[src/rtl/m_matkey_scan_pkg.sv]
// Shared constants, types and helpers for the matrix keypad scanner.
// Any block that consumes key codes or row drive patterns can import this package.
package m_matkey_pkg;

  localparam int KEY_ROWS   = 4;
  localparam int KEY_COLS   = 4;
  localparam int KEY_CODE_W = 4;

  localparam logic [KEY_ROWS-1:0] ROW_IDLE   = 4'b1111;
  localparam logic [KEY_ROWS-1:0] ROW0_DRIVE = 4'b1110;

  typedef enum logic [1:0] {
    ROW0 = 2'd0,
    ROW1 = 2'd1,
    ROW2 = 2'd2,
    ROW3 = 2'd3
  } row_state_t;

  typedef struct packed {
    logic                  hit;
    logic [KEY_CODE_W-1:0] code;
  } scan_res_t;

  // Column 0 has the highest priority, so a lower code always wins.
  function automatic logic [1:0] lowest_col(input logic [KEY_COLS-1:0] col);
    if (col[0])      return 2'd0;
    else if (col[1]) return 2'd1;
    else if (col[2]) return 2'd2;
    return 2'd3;
  endfunction

endpackage

[src/rtl/m_matkey_scan_if.sv]
// Keypad pin and key-event bundle. The slave side is the scanner;
// the master side is the keypad and display logic.
interface m_matkey_scan_if;
  import m_matkey_pkg::*;

  logic [KEY_ROWS-1:0]   key_row;
  logic [KEY_COLS-1:0]   key_col;
  logic [KEY_CODE_W-1:0] key_code;
  logic                  pushed;
  logic                  key_valid;

  modport slave  (output key_row, key_code, pushed, key_valid, input  key_col);
  modport master (input  key_row, key_code, pushed, key_valid, output key_col);
endinterface

[src/rtl/m_matkey_scan_tick.sv]
// Free-running divider that emits a one-cycle tick every SCAN_DIV+1 clocks.
// It is not tied to the keypad and can pace any scanned peripheral.
module m_scan_tick #(
  parameter int unsigned SCAN_DIV = 49999
) (
  input  logic clk,
  input  logic rst,
  output logic tick
);

  localparam logic [19:0] DIV = 20'(SCAN_DIV);

  logic [19:0] cnt;

  always_ff @(posedge clk) begin
    if (rst)             cnt <= '0;
    else if (cnt == DIV) cnt <= '0;
    else                 cnt <= cnt + 20'd1;
  end

  assign tick = (cnt == DIV);

endmodule

[src/rtl/m_matkey_scan.sv]
// 4x4 matrix keypad scanner: row drive, column synchronizer, frame priority
// encoder and frame-level debounce producing key_code / pushed / key_valid.
//
// state | meaning
// ROW0  | row 0 driven low, sampled on next tick
// ROW1  | row 1 driven low, sampled on next tick
// ROW2  | row 2 driven low, sampled on next tick
// ROW3  | row 3 driven low, its tick closes the frame
module m_matkey_scan
  import m_matkey_pkg::*;
#(
  parameter int unsigned SCAN_DIV = 49999,
  parameter int unsigned DEBOUNCE = 4
) (
  input  logic            clk,
  input  logic            rst,
  m_matkey_scan_if.slave  bus
);

  localparam logic [3:0] DEB = 4'(DEBOUNCE);

  logic                tick;
  logic [KEY_COLS-1:0] col_meta;
  logic [KEY_COLS-1:0] col_sync;
  logic [KEY_COLS-1:0] col_s;
  row_state_t          row;
  row_state_t          row_nxt;
  logic                frame_end;
  scan_res_t           sample;
  scan_res_t           acc;
  scan_res_t           frame_res;
  scan_res_t           cand;
  logic [3:0]          stab_cnt;
  logic [3:0]          stab_nxt;
  logic                same;
  logic                accept;

  m_scan_tick #(.SCAN_DIV(SCAN_DIV)) u_tick (
    .clk  (clk),
    .rst  (rst),
    .tick (tick)
  );

  always_ff @(posedge clk) begin
    if (rst) begin
      col_meta <= 4'b1111;
      col_sync <= 4'b1111;
    end else begin
      col_meta <= bus.key_col;
      col_sync <= col_meta;
    end
  end

  assign col_s = ~col_sync;

  always_ff @(posedge clk) begin
    if (rst) row <= ROW0;
    else     row <= row_nxt;
  end

  always_comb begin
    row_nxt = row;
    if (tick) begin
      case (row)
        ROW0:    row_nxt = ROW1;
        ROW1:    row_nxt = ROW2;
        ROW2:    row_nxt = ROW3;
        default: row_nxt = ROW0;
      endcase
    end
  end

  always_comb begin
    bus.key_row = ROW_IDLE;
    case (row)
      ROW0:    bus.key_row = ROW0_DRIVE;
      ROW1:    bus.key_row = 4'b1101;
      ROW2:    bus.key_row = 4'b1011;
      default: bus.key_row = 4'b0111;
    endcase
  end

  assign frame_end   = tick && (row == ROW3);
  assign sample.hit  = (col_s != '0);
  assign sample.code = sample.hit ? {2'(row), lowest_col(col_s)} : '0;
  // The first hit of the frame sticks; the row-3 sample only counts if nothing came earlier.
  assign frame_res   = acc.hit ? acc : sample;

  always_ff @(posedge clk) begin
    if (rst)                         acc <= '0;
    else if (frame_end)              acc <= '0;
    else if (tick && !acc.hit && sample.hit) acc <= sample;
  end

  always_comb begin
    same = (frame_res.hit == cand.hit) &&
           (!frame_res.hit || (frame_res.code == cand.code));
    if (same) stab_nxt = (stab_cnt >= DEB) ? DEB : 4'(stab_cnt + 4'd1);
    else      stab_nxt = 4'd1;
    // Fire only on the frame where the count reaches DEB, not while it sits saturated.
    accept = frame_end && (stab_nxt == DEB) && (!same || (stab_cnt != DEB));
  end

  always_ff @(posedge clk) begin
    if (rst) begin
      cand          <= '0;
      stab_cnt      <= '0;
      bus.key_code  <= '0;
      bus.pushed    <= 1'b0;
      bus.key_valid <= 1'b0;
    end else begin
      bus.key_valid <= 1'b0;
      if (frame_end) begin
        cand     <= frame_res;
        stab_cnt <= stab_nxt;
        if (accept) begin
          if (frame_res.hit) begin
            bus.key_code  <= frame_res.code;
            bus.pushed    <= 1'b1;
            bus.key_valid <= !bus.pushed || (bus.key_code != frame_res.code);
          end else begin
            bus.pushed    <= 1'b0;
          end
        end
      end
    end
  end

endmodule

[src/flat_wrapper.sv]
// flat-port wrapper written by rule: the top's interface ports become plain ports
module m_matkey_scan_flat import m_matkey_pkg::*;
#(
  parameter int unsigned SCAN_DIV = 49999,
  parameter int unsigned DEBOUNCE = 4
)
  (clk, rst, bus_key_row, bus_key_code, bus_pushed, bus_key_valid, bus_key_col);
  m_matkey_scan_if bus_i ();
  input  logic clk;
  input  logic rst;
  output wire logic [$bits(bus_i.key_row)-1:0] bus_key_row;
  output wire logic [$bits(bus_i.key_code)-1:0] bus_key_code;
  output wire logic [$bits(bus_i.pushed)-1:0] bus_pushed;
  output wire logic [$bits(bus_i.key_valid)-1:0] bus_key_valid;
  input wire logic [$bits(bus_i.key_col)-1:0] bus_key_col;
  assign bus_key_row = bus_i.key_row;
  assign bus_key_code = bus_i.key_code;
  assign bus_pushed = bus_i.pushed;
  assign bus_key_valid = bus_i.key_valid;
  assign bus_i.key_col = bus_key_col;
  m_matkey_scan #(.SCAN_DIV(SCAN_DIV), .DEBOUNCE(DEBOUNCE)) u_core (.clk(clk), .rst(rst), .bus(bus_i));
endmodule
[config.mk]
export PLATFORM = ihp-sg13g2
export DESIGN_NAME = m_matkey_scan_flat
export DESIGN_NICKNAME = d
export VERILOG_FILES = /design/src/rtl/m_matkey_scan_pkg.sv /design/src/rtl/m_matkey_scan_if.sv /design/src/rtl/m_matkey_scan_tick.sv /design/src/rtl/m_matkey_scan.sv /design/src/flat_wrapper.sv
export SDC_FILE = /design/constraint.sdc
export NUM_CORES = 1
export LEC_CHECK = 0
export ABC_AREA = 1
export BUFFER_PORTS_ARGS = -buffer_cell sg13g2_buf_2
export CAP_MARGIN = 20
export CORE_MARGIN = 20
export CORE_UTILIZATION = 59
export CTS_CLUSTER_DIAMETER = 60
export DETAILED_ROUTE_END_ITERATION = 6
export GPL_TIMING_DRIVEN = 0
export PLACE_DENSITY = 0.81
export SLEW_MARGIN = 20
export SYNTH_ARGS = -nofsm -noshare
export SYNTH_HDL_FRONTEND = slang
export SYNTH_SLANG_ARGS = --single-unit
[constraint.sdc]
create_clock -name clk -period 2.35 [get_ports clk]
set_clock_uncertainty 0.1 [all_clocks]
set_input_delay 0.235 -clock clk [delete_from_list [all_inputs] [get_ports clk]]
set_output_delay 0.235 -clock clk [all_outputs]
set_load 0.005 [all_outputs]
Word-level counts from Yosys, hierarchy flattened --
Index checks and enable logic that the tools add are counted.
Storage, ports and cells: logic and storage cells 62, input port bits 6, RAM bits 0, flip-flop bits (word level) 50, memories kept 0, bits in latches 0, bits in read-only memories 0, output and inout port bits 10
Cells by class: bitwise operators 4, divide/modulo/power cells 0, $mul 0, shifts and indexed selects 0, add/sub/neg operators 2, order comparisons 1, reduce and logical (&&, ||, !) cells 20, multiplexer cells 14, equality and inequality tests 9
Operators by type and width (count):
- $add A20 B1 Y20 const B | 1
- $eq A20 B16 Y1 const B | 1
- $mux W4 | 3
- $pmux W4 S3 | 1
- $mux W2 | 4
- $logic_and A1 B1 Y1 | 6
- $pmux W2 S3 | 1
- $mux W5 | 1
- $add A4 B1 Y4 const B | 1
- $eq A2 B2 Y1 const B | 2
- $eq A4 B3 Y1 const B | 1
- $eq A4 B4 Y1 | 1
- $ge A4 B3 Y1 const B | 1
- $logic_not A1 Y1 | 4
- $mux W1 | 4
- $ne A4 B3 Y1 const B | 1
- $ne A4 B4 Y1 | 1
- $not A4 Y4 | 1
- $reduce_bool A4 Y1 | 1
- $reduce_or A2 Y1 | 2
- $reduce_or A4 Y1 | 1
- $logic_or A1 B1 Y1 | 3
- $not A1 Y1 | 3
- $reduce_and A3 Y1 | 1
- 4 further kinds | 4

Logic depth before layout (Yosys ltp) --
Gate-level depths: netlist of the first run.
depth in word-level cells 16, depth in mapped cells 13, gate-level depth less buffers 12

By module --
Synthesis of the first run repeated with hierarchy kept, for this count alone.
Second synthesis, totals: cells, all modules 281, area total of the unflattened synthesis 4325.5 µm²
By module, submodules not included:
- m_matkey_scan | cells an instance 173, seq. area each 1420.7 µm², area an instance 2623.6 µm², times used 1
- m_scan_tick | cells an instance 108, seq. area each 979.8 µm², area an instance 1701.9 µm², times used 1

Worst setup path before layout of the first run --
No wires, ideal clock.
kind reg-to-reg, from register u_core.u_tick.cnt[0], to register u_core.u_tick.cnt[19], cell stages (with the launch flop) 12, data required time 2.131 ns, setup slack 0.704 ns, setup time 0.119 ns, path buffers 0, clock period less this slack 1.646 ns, arrival 1.427 ns, cells stage by stage dfrbpq_1 -> nand2_2 -> nor3_2 -> nand4_1 -> nor3_2 -> nand3_1 -> nor3_2 -> nand3_1 -> nor3_2 -> nand2_2 -> nand2_2 -> nor2b_2
Between the ends: cells in the longest elaborated chain, start to end 2, elaborated cells between the ends (all ways) 3, classes of those cells add/sub (1); eq/ne (1); reduce/logical (1)
RTL lines:
- from (decl) | line m_matkey_scan_tick.sv:13 | logic [19:0] cnt;
- from (signal assigned) | line m_matkey_scan_tick.sv:18 | else cnt <= cnt + 20'd1;
- branches (longest 2 deep; another with $add A20 B1 Y20)
Parallel ways; which one is timed is not known. A chain may end at the register's enable or synchronous reset.

Worst setup path in the final report of the first run --
from register u_core.u_tick.cnt[7], to register, netlist name u_core.bus.key_valid
Between the ends: cells in the longest elaborated chain, start to end 6, elaborated cells between the ends (all ways) 7, classes of those cells eq/ne (1); bitwise (2); reduce/logical (4)
RTL lines:
- $eq A20 B16 Y1 (*) | line m_matkey_scan_tick.sv:21 | assign tick = (cnt == DIV);
- $logic_and A1 B1 Y1 (*) | line m_matkey_scan.sv:83 | assign frame_end = tick && (row == ROW3);
- $logic_and A1 B1 Y1 (2 in a row) | line m_matkey_scan.sv:101 | accept = frame_end && (stab_nxt == DEB) && (!same || (stab_cnt != DEB));
- $not A1 Y1 (no source line)
- $reduce_or A4 Y1 (no source line) (*)
Every way passes the cells marked *; elsewhere a longest branch is shown, timed or not.

==> out/summary.md, run 1 <==
After detailed routing, the total wire length is 6510 um. Routability-driven placement finished with a final weighted congestion of 0.488. The worst setup path is of the flip-flop to flip-flop kind.

The detailed router finished its first iteration with 65 violations. Setup violations remaining at the end of the flow were counted as 0. The max-slew violation count came out at 0. The post-route antenna net violation count is 0, and the final total power is 0.00151 W. The tools report the via count of the first global-routing pass as 1941. For the worst-skew pair, the clock arrives at the later sink with an insertion delay of 0.24 ns. TritonCTS built the clock tree.

The longest clock path from root to sink contains 2 buffers. The run gives 0.801 as the relative slew slack. Capturing element type of the critical path: a flip-flop. The post-synthesis sequential area ratio came out at 0.554. Top cell family by delay on the critical path: simple AND/OR/NAND/NOR gates.

The mean area per synthesized cell is 15.4 sq um, and the transition time at the pin with the least slew margin is 0.499 ns. The first global-routing pass estimated 11000 um of wire. The total routing resource utilization after global routing was 0.0628. The number of gates resized after CTS was 0.

The run gives 0 as the number of failing hold endpoints at the final stage. The Metal3 track demand over resource in global routing came out at 0.102. The master cell of the clock root buffer is buf_4. The H-tree was split into 3 levels. The core footprint was 6780 sq um. The startpoint identified for the worst register-to-register timing path is u_core.u_tick.cnt[7].

The critical-path maximum fanout is 8. The tap cell count is 0. Number of vias per cell after detailed routing: 5.30.

After routing, the total negative slack on setup checks comes to 0 ns. The total power divided by cell area is 300 nW/um^2. For this run, the slowest stage of the critical path takes 0.24 ns.

The critical path goes through inv_1 -> nand4_1 -> nor4_1 -> nand3_1 -> nor2_1 -> nand2_1 -> inv_1 -> nand3_1 -> nand2_1 -> nand3_1 -> nor3_1. Summed over all nets, the half-perimeter wirelength after detailed placement is 5080 um. For the worst setup path, the data required time is 2.35 ns. The number of antenna violations at the first check in global routing is 0, and the synthesis-to-finish area growth is 15.7%.

In this run the number of cells on the critical path is 11. The leakage power summed over all cells is 136 nW. Startpoint type of the worst setup path: a flip-flop. The startpoint of the most critical hold path is bus_key_col[0]. The logs give 15800 sq um for the die footprint and 49 for the total clock sinks. The overall overflow remaining after global route was 0. The most used routing layer is Metal2. The vertical die dimension works out to 126 um.

The most common flop cell mapped by yosys is dfrbpq_1. The logs give 16 for the number of primary I/O pins and 1929 for the number of vias in the routed layout. The shortest period the worst path allows is 1.93 ns.

Clock tree synthesis inserted a total of 9 buffers. The number of cells on the worst hold path was 2. Post-synthesis cell type count: 23.

The floorplan has 21 rows. For this run, the detailed router's first-pass iteration total came to 4. The tool flagged a number of max-cap violations equal to 0. The logs give 517 MHz for the maximum clock frequency and 0 for the max-fanout violation count.

The effective utilization at floorplan is 0.639. In this run the worst hold path is classified as input pin to flip-flop. The total of warnings raised by yosys is 1, and the clock input transition at the sequential cells of the worst setup and hold paths is 0.05 ns. After detailed routing, the average wire length per cell comes to 17.9 um. For the worst setup path, the data arrival time is 1.93 ns. Leaving out fill and tap cells, the most frequent cell in the layout is inv_1. The run finished with clean final reports. The ratio of cells with drive above 1 in the final layout was 0.0879; the flip-flop and latch count after synthesis was 49.

The slowest stage of the critical path belongs to the cell nand2_1. Once the clock tree was built, the setup fixing pass inserted 0 buffers. The setup slack of the most critical reg-to-reg path was 0.42 ns; the number of antenna cells inserted was 0. For the Metal2 routing resource usage after global routing, the log shows 0.156. The endpoint with the worst hold slack is u_core.col_meta[0].

Number of buffer and inverter stages on the critical path: 2. Counting stages on the worst path, the most repeated cell is nand3_1. The global-route Metal4 utilization was 0. In this run the critical register-to-register path is captured at u_core.bus.key_valid.

In the layout the commonest cells are inv_1, dfrbpq_1, tiehi. The largest vdd supply drop is 3860 uV, and the pin count of the biggest net entering global routing is 9. In the routed design, unresolved DRC markers number 0.

Counting every instance in the synthesized netlist gives 281. Setup repair after global routing left no endpoint under its margin. After the last flow step, the layout net total stands at 365. The count of cells along the worst register-to-register path was 11; the number of hold buffers added after CTS was 0. The post-synth design cell area was 4330 sq um; the die span in x was 126 um. The share of the clock period used by the worst path after layout was 0.823; the number of port buffers was 15.
-- synthesized netlist by cell type, types with 4 or more instances --
cell,number,area share
buf_1,5,0.0084
inv_1,43,0.054
nand3_1,15,0.031
nor2b_1,4,0.0084
nand2_1,32,0.054
o21ai_1,19,0.040
nor3_2,4,0.015
a21oi_1,20,0.042
dfrbpq_1,49,0.55
nor2_1,30,0.050
nand4_1,8,0.020
nand2b_1,10,0.021
nor3_1,22,0.046
xnor2_1,4,0.013
-- state kept, by name, summed over array words and instances, names as in the netlist --
signal	flops
u_core.col_meta	4
u_core.col_sync	4
u_core.stab_cnt	3
u_core.row	2
u_core.cand	5
u_core.acc	5
u_core.bus.pushed	1
u_core.u_tick.cnt	20
u_core.bus.key_code	4
u_core.bus.key_valid	1
-- area by class of cell --
class	instances	area [sq um]
sequential	49	2400
fill	287	1770
multi-input combinational	183	1660
tie	49	356
inverter	43	234
timing repair buffer	19	165
clock buffer	9	131
clock inverter	7	38.1
buffer	5	36.3
-- worst max-delay path by stage --
stage,startpoint,end,slack (ns)
finish,u_core.u_tick.cnt[7],u_core.bus.key_valid,0.42
global route,u_core.u_tick.cnt[0],u_core.u_tick.cnt[19],0.12
CTS,u_core.u_tick.cnt[0],u_core.u_tick.cnt[19],0.40
detailed placement,u_core.u_tick.cnt[0],u_core.u_tick.cnt[19],0.43
global placement,u_core.u_tick.cnt[0],u_core.u_tick.cnt[19],0.45
floorplan,u_core.u_tick.cnt[0],u_core.u_tick.cnt[19],0.70
-- where the power goes --
part           internal [W]  total [W]  switching, W
Combinational     0.0000145  0.0000478     0.0000332
Clock              0.000150   0.000336      0.000186
Sequential          0.00112    0.00112    0.00000248
Total               0.00129    0.00151      0.000222
-- metal layers --
metal | vias to the layer above | part of all wire | wire length (um)
Metal4 | 0 | 0.038 | 247
Metal5 | - | 0 | 0
Metal2 | 814 | 0.52 | 3400
Metal3 | 48 | 0.44 | 2860
Metal1 | 1067 | - | -
-- cells by family (layout without fill, tap and decap cells) --
family          Yosys count  after routing  share of synthesized area
buf+inv                  48             83                     0.0624
compound gates           40             40                     0.0850
flops                    49             49                      0.554
simple gates            136            136                      0.274
other cells               1             49                    0.00167
xor+xnor                  7              7                     0.0234
-- stage by stage --
stage / cell area [sq um] / hold WS (ns) / cells / setup slack [ns] / util
final: 5020 / 0.0562 / 364 / 0.416 / 0.740
after global placement: 4820 / 0.154 / 344 / 0.454 / 0.711
after global routing: 5020 / 0.0230 / 364 / 0.125 / 0.740
after detailed placement: 4850 / 0.155 / 348 / 0.427 / 0.715
after floorplan: 4680 / 0.153 / 329 / 0.704 / -
after CTS: 5020 / 0.0426 / 364 / 0.404 / 0.740
Power figures use the tool's default switching activity.
==> run 2, diff against run 1 <==
- ABC_AREA: 1 -> 0
- clock period: 2.35 -> 1.97 ns (I/O delays scaled with it)
==> out/summary.md, run 2 <==
The run finished with clean final reports. The number of nets in the layout was 351 (-3.8%); the mean area per synthesized cell was 17.2 sq um (+11%). The tools report the max-fanout violation count as 0 (unchanged).

Setup repair after global routing left no endpoint under its margin. The logs give 2 (unchanged) for the buffer levels on the longest clock path and 0.622 (-0.0170) for the effective utilization at floorplan. The worst setup slack before clock tree synthesis was 0.161 ns (-0.266 ns); the number of DRC violations after detailed routing was 0 (unchanged). The cell with the most instances after synthesis is dfrbpq_1. Final setup violation count: 0 (unchanged).

Of all cell types, the one taking the most synthesized area is dfrbpq_1. The most used routing layer was Metal2. TritonCTS built the clock tree. The number of port buffers came out at 14 (-1). The HPWL after detailed placement was 5310 um (+4.4%).

The instance count after placement with tap cells included came out at 331 (-4.9%). The most common flop cell mapped by yosys was dfrbpq_1. The amount of wire on Metal4 after detailed routing was 70 um (-72%); the later-pin clock latency in the skew report was 0.24 ns (about the same). The slowest cell on the critical path is a221oi_1.

STA classifies the critical path endpoint as a flip-flop. The pin count of the biggest net entering global routing came out at 9 (unchanged). The post-synthesis sequential area ratio is 0.531 (-0.0227), and the vertical die dimension is 128 um (+1.4%).

The critical path's largest stage delay is 0.38 ns (+0.14 ns). The tools report the global-route Metal4 utilization as 0 (unchanged). The Metal3 track demand over resource in global routing was 0.0997 (-0.00227).

Ranked by instance count, the synthesized netlist is headed by dfrbpq_1, nor2_1, nand2_1, a21oi_1, xor2_1. The ratio of cells with drive above 1 in the final layout was 0.0886 (+0.000659); the share of the clock period used by the worst path after layout was 0.935 (+0.113). The post-detailed-placement cell area is 5040 sq um (+3.9%). The tree is rooted in a buf_4. The number of antenna violations at the first check in global routing is 0 (unchanged). The classification of the worst setup path is flip-flop to flip-flop.

The most critical setup path has its startpoint at u_core.acc[4]. Walking the worst path, the cells encountered are buf_2 -> buf_1 -> a221oi_1 -> xor2_1 -> nor4_2 -> nand2b_1 -> a21oi_1. The top cell family by delay on the critical path was simple AND/OR/NAND/NOR gates.

The worst register-to-register path begins at u_core.acc[4]. The post-route cell area was 5250 sq um (+4.6%). The number of flip-flops in the largest register is 20 (unchanged), and the routed wire length on Metal3 is 3070 um (+7.4%).

The setup TNS is 0 ns (unchanged). The relative slew slack is 0.840 (+0.0385), and the post-synthesis cell type count is 32 (+39%). Relative to the synthesized area, the layout overhead comes to 16.1%. The tap cell count was 0 (unchanged).

Ranked by flip-flop count, first place goes to u_core.u_tick.cnt. The logs give 0.473 (-3.0%) for the placer congestion estimate and 9 (unchanged) for the number of buffers inserted during clock tree synthesis. The total of warnings raised by yosys is 1 (unchanged), and the leakage power summed over all cells is 152 nW (+12%). The Metal2 routing resource usage after global routing is 0.163 (+0.00664), and the number of primary I/O pins is 16 (unchanged). The die span in x came out at 128 um (+1.4%). The DRC marker count from the first detailed-route iteration is 87 (+34%), and the post-detailed-routing wire length is 6870 um (+5.6%). For the worst path required time, the log shows 1.99 ns (-0.36 ns). The logs give 0 (unchanged) for the number of antenna cells inserted and 1926 (-0.77%) for the via count of the first global-routing pass. The number of buffer and inverter stages on the critical path was 2 (unchanged). Yosys attributes the largest share of cell area to dfrbpq_1, nor2_1, nand2_1. Number of vias per cell after detailed routing: 5.39 (+1.7%).

The tools report the die footprint as 16300 sq um (+2.9%). The post-route antenna net violation count is 0 (unchanged), and the shortest period the worst path allows is 1.84 ns (-0.0908 ns). The core footprint was 7260 sq um (+7.1%); the transition time at the pin with the least slew margin was 0.402 ns (-0.0966 ns). The total routing resource utilization after global routing was 0.0636 (+0.000824).

The wire length the detailed router placed on Metal2 was 3730 um (+9.8%); the maximum clock frequency was 543 MHz (+4.9%). The top cell type's share of synthesized area is 0.531 (-0.0227), and the number of standard-cell rows in the floorplan is 22 (+4.8%). The tools report the number of failing hold endpoints at the final stage as 0 (unchanged). The run gives 4520 sq um (+4.3%) as the post-synth design cell area. Leaving out fill and tap cells, the most frequent cells in the layout are dfrbpq_1, tiehi, nor2_1. The run gives 4 (unchanged) as the iteration count of the initial detailed-routing pass. The count of maximum capacitance violations is 0 (unchanged).

The logs give 1.86 ns (-0.07 ns) for the data arrival time of the worst path and 0.0267 ns (-0.0295 ns) for the worst hold slack after final layout. The startpoint type of the worst setup path was a flip-flop. The number of vias in the routed layout was 1886 (-2.2%); the flip-flop and latch count after synthesis was 49 (unchanged). The tools report the final worst-path setup slack as 0.127 ns (-0.289 ns). The mean routed wirelength per cell was 19.6 um (+9.9%); the clock input transition at the sequential cells of the worst setup and hold paths was 0.05 ns (about the same).

Deepest level of the CTS H-tree: 3 (unchanged). The total clock sinks was 49 (unchanged); the first-pass GRT wire length was 11400 um (+3.9%). In the final layout, the registers with the most flip-flops are u_core.u_tick.cnt x20, u_core.acc x5, u_core.cand x5.

The post-cts repair resize count was 0 (unchanged). The total power divided by cell area is 344 nW/um^2 (+14%). The overall overflow remaining after global route came out at 0 (unchanged). For the max-slew violation count, the log shows 0 (unchanged).

Startpoint of the most critical hold path: bus_key_col[2]. The critical-path maximum fanout came out at 8 (unchanged). The number of standard cells in the final layout excluding fillers was 350 (-3.8%); the number of instances in the synthesized netlist was 263 (-6.4%). The path class of the tightest hold or removal check is input pin to flip-flop. For the largest vdd supply drop, the log shows 3680 uV (-4.6%).
==> run 2: cell types whose count changed in the layout (fill, tap and decap cells not counted), sizes merged, moves of 9 or more <==
cell   change
o21ai     -15
xnor2      +9
xor2      +12
nor3      -21
inv       -35
or2       +11
==> run 2: power by group <==
group,total (W),switching (W),internal (W)
logic,0.0000593,0.0000386,0.0000206
clock network,0.000400,0.000221,0.000179
registers,0.00135,0.00000683,0.00134
total,0.00181,0.000267,0.00154
==> run 2: repair_timing <==
item / CTS / global route
endpoints found under the hold margin: 0 / 2
setup endpoints to repair: 0 / 8
setup buffers: 0 / 1
hold buffers: 0 / 2
==> run 2: cell type report <==
cell class	instances	area, sq um
plain buffers	8	63.5
clock buffers	9	131
clock inverters	7	38.1
fillers	327	2020
inverters	8	43.5
multi-input cells	197	2000
flip-flops and latches	49	2400
tie cells	49	356
repair buffers	23	210
==> run 2: cells by family after synthesis <==
group / Yosys count / synth area share
other: 1 / 0.00161
buffers and inverters: 16 / 0.0237
muxes: 7 / 0.0281
xor gates and xnor gates: 28 / 0.0899
and+or+nand+nor: 136 / 0.269
AOI/OAI and AO/OA: 26 / 0.0562
DFF: 49 / 0.531
==> run 2: final timing paths <==
kind / slack [ns] / cells after the start / endpoint
max: 0.13 / 7 / u_core.bus.key_code[3]
min: 0.03 / 2 / u_core.col_meta[2]
max reg2reg: 0.13 / 7 / u_core.bus.key_code[3]
min reg2reg: 0.18 / 1 / u_core.col_sync[1]
==> run 2: worst reg2reg max path: cells and delay by family, from the launching register on <==
family / cells / stage delay [ns]
simple gates: 2 / 0.50
buf+inv: 2 / 0.24
compound gates: 2 / 0.44
flops: 1 / 0.23
xor+xnor: 1 / 0.21
==> run 2: routing by layer <==
metal	up-vias	part of all wire
Metal1	1047	-
Metal4	0	0.010
Metal3	14	0.45
Metal2	825	0.54
Metal5	-	0
==> run 2: through the flow <==
| step | util | total power [W] |
|---|---|---|
| after floorplan | - | 0.00140 |
| after global placement | 0.688 | 0.00141 |
| after detailed placement | 0.694 | 0.00142 |
| after CTS | 0.717 | 0.00181 |
| after global routing | 0.722 | 0.00186 |
| final | 0.722 | 0.00181 |
==> run 3, diff against run 2 <==
--- a/config.mk
+++ b/config.mk
@@ -8,3 +8,3 @@
 export ABC_AREA = 0
-export BUFFER_PORTS_ARGS = -buffer_cell sg13g2_buf_2
+export BUFFER_PORTS_ARGS = -buffer_cell sg13g2_buf_4
 export CAP_MARGIN = 20
@@ -15,2 +15,3 @@
 export GPL_TIMING_DRIVEN = 0
+export HOLD_SLACK_MARGIN = 0.1
 export PLACE_DENSITY = 0.81
--- a/constraint.sdc
+++ b/constraint.sdc
@@ -4,2 +4,2 @@
 set_output_delay 0.197 -clock clk [all_outputs]
-set_load 0.005 [all_outputs]
+set_load 0.05 [all_outputs]
==> out/summary.md, run 3 (synthesized netlist as in run 2, its figures left out) <==
The count of cells along the worst register-to-register path is 7 (unchanged). TritonCTS built the clock tree. The data arrival time of the worst path was 1.81 ns (-0.05 ns). The shortest period the worst path allows was 1.79 ns (-0.0506 ns). The tools report the number of vias in the routed layout as 1923 (+2.0%).

For the setup slack of the most critical reg-to-reg path, the log shows 0.18 ns (+0.05 ns). The die span in x works out to 128 um (unchanged). The transition time at the pin with the least slew margin works out to 0.400 ns (-0.00241 ns).

The vertical die dimension was 128 um (unchanged). Post-detailed-placement cell area: 5110 sq um (+1.5%). The total routing resource utilization after global routing was 0.0659 (+0.00222). The clock input transition at the sequential cells of the worst setup and hold paths is 0.05 ns (about the same). For the final worst-path setup slack, the log shows 0.178 ns (+0.0506 ns). The worst setup slack before clock tree synthesis was 0.157 ns (-0.00323 ns); the critical-path maximum fanout was 8 (unchanged). From synthesis to final layout, the design area changed by 19.3%.

The logs give 0 (unchanged) for the number of DRC violations after detailed routing and 16300 sq um (unchanged) for the die footprint. Tracing the worst setup path back leads to its startpoint at u_core.acc[4]. The placer congestion estimate is 0.473 (about the same). The worst path required time was 1.99 ns (about the same).

Startpoint of the most critical hold path: rst. In the final layout, the registers with the most flip-flops are u_core.u_tick.cnt x20, u_core.acc x5, u_core.cand x5. The endpoint with the worst hold slack is u_core.stab_cnt[1]. The iteration count of the initial detailed-routing pass was 7 (+3). For the via count of the first global-routing pass, the log shows 1982 (+2.9%). The logs give 2 (unchanged) for the buffer levels on the longest clock path and 9 (unchanged) for the number of buffers inserted during clock tree synthesis. The pin count of the biggest net entering global routing is 9 (unchanged). Master cell of the clock root buffer: buf_4. The number of flip-flops in the largest register is 20 (unchanged), and the number of failing hold endpoints at the final stage is 0 (unchanged).

The worst hold path belongs to the class input pin to flip-flop. The number of primary I/O pins is 16 (unchanged), and the final setup violation count is 0 (unchanged). The Metal3 track demand over resource in global routing is 0.0966 (-0.00311), and the number of standard-cell rows in the floorplan is 22 (unchanged). Setup repair after global routing left no endpoint under its margin. The run gives 0 (unchanged) as the count of maximum capacitance violations. The tap cell count was 0 (unchanged); the number of vias per cell after detailed routing was 5.46 (+1.4%). The ratio of cells with drive above 1 in the final layout is 0.0966 (+0.00802). The HPWL after detailed placement was 5710 um (+7.6%). The run gives 0 (unchanged) as the post-route antenna net violation count. The flow ran to the end, and the final reports show no timing, DRC or antenna violations. Setup TNS: 0 ns (unchanged). The number of port buffers was 14 (unchanged).

In this run the most used layer during global routing was Metal2. The logs give 7260 sq um (unchanged) for the core footprint and 0 (unchanged) for the overall overflow remaining after global route. The wire length the detailed router placed on Metal2 is 4250 um (+14%), and the share of the clock period used by the worst path after layout is 0.910 (-0.0257). Max-slew violation count: 0 (unchanged). The startpoint identified for the worst register-to-register timing path is u_core.acc[4]. The endpoint identified for the worst register-to-register timing path is u_core.bus.pushed. The tools report the max-fanout violation count as 0 (unchanged).

The first-pass GRT wire length is 11900 um (+4.4%), and the effective utilization at floorplan is 0.622 (unchanged). In the layout the commonest cells are dfrbpq_1, tiehi, nor2_1. The worst setup path is launched from a flip-flop.

The total power divided by cell area was 335 nW/um^2 (-2.5%); the final total power was 0.00181 W (+0.20%). For the relative slew slack, the log shows 0.841 (+0.000963). The run gives 3 (unchanged) as the deepest level of the CTS H-tree. The worst setup path is captured at a flip-flop. The number of antenna violations at the first check in global routing was 0 (unchanged); the number of cells on the worst hold path was 3 (+1). The tools report the routed wire length on Metal3 as 3030 um (-1.2%).

The logs give 0 (unchanged) for the global-route Metal4 utilization and 153 um (+120%) for the amount of wire on Metal4 after detailed routing. The Metal2 routing resource usage after global routing was 0.177 (+0.0144); the total clock sinks was 49 (unchanged). The worst setup path is of the flip-flop to flip-flop kind. The logs give 353 (+0.57%) for the number of nets in the layout and 4270 uV (+16%) for the largest vdd supply drop.

The tools report the later-pin clock latency in the skew report as 0.23 ns (about the same). The logs give 142 nW (-6.5%) for the leakage power summed over all cells and 5390 sq um (+2.8%) for the post-route cell area. Number of antenna cells inserted: 0 (unchanged). Ranked by flip-flop count, first place goes to u_core.u_tick.cnt. The maximum clock frequency came out at 558 MHz (+2.8%). DRC marker count from the first detailed-route iteration: 106 (+22%). For the layout filler cell count, the log shows 330 (+0.92%).

The post-detailed-routing wire length is 7440 um (+8.2%). The mean routed wirelength per cell came out at 21.1 um (+7.6%).
## run 3: cell count changes in the layout (fill, tap and decap cells not counted), sizes merged
cell and change:
dlygate4sd3 +2
## run 3: through the flow
stage,hold WS [ns],util,std cells
after detailed placement,0.172,0.704,331
final,0.177,0.743,352
after floorplan,0.166,-,311
after CTS,0.162,0.736,351
after global routing,0.167,0.743,352
after global placement,0.168,0.698,325
## run 3: where the power goes
| group | total [W] | internal, W | switching [W] |
|---|---|---|---|
| logic | 0.0000652 | 0.0000245 | 0.0000407 |
| registers | 0.00135 | 0.00134 | 0.00000737 |
| clock network | 0.000398 | 0.000179 | 0.000218 |
| total | 0.00181 | 0.00154 | 0.000266 |
## run 3: worst max-delay path, stage by stage, from the launching register on
cell and delay, ns:
dfrbpq_1 0.23, buf_2 0.11, buf_1 0.14, a221oi_1 0.38, xor2_1 0.20, or3_1 0.24
a21oi_1 0.10, mux2_1 0.18
## run 3: cell type report
cell class / count / area, sq um / share of cell area
inverter: 8 / 43.5 / 0.00807
sequential: 49 / 2400 / 0.445
multi-input combinational: 197 / 2030 / 0.376
clock inverter: 7 / 38.1 / 0.00706
timing repair buffer: 25 / 336 / 0.0622
clock buffer: 9 / 131 / 0.0242
tie: 49 / 356 / 0.0659
buffer: 8 / 63.5 / 0.0118
## run 3: how the worst max path moves through the flow
stage / end / cells past startpoint
2_1_floorplan: u_core.u_tick.cnt[19] / 6
3_3_place_gp: u_core.bus.key_code[0] / 6
3_5_place_dp: u_core.bus.key_code[3] / 7
4_1_cts: u_core.bus.key_code[3] / 7
5_1_grt: u_core.u_tick.cnt[11] / 7
6_report: u_core.bus.pushed / 7
## run 3: routing by layer
| layer | part of all wire | vias to the layer above |
|---|---|---|
| Metal3 | 0.41 | 38 |
| Metal5 | 0 | - |
| Metal4 | 0.021 | 0 |
| Metal2 | 0.57 | 832 |
| Metal1 | - | 1053 |
## run 3: repair_timing
action / 4_1_cts / 5_1_grt
resized for setup: 0 / 2
hold buffers: 4 / 0
setup buffers: 0 / 1
endpoints found under the setup margin: 0 / 11
hold endpoints to repair: 4 / 0
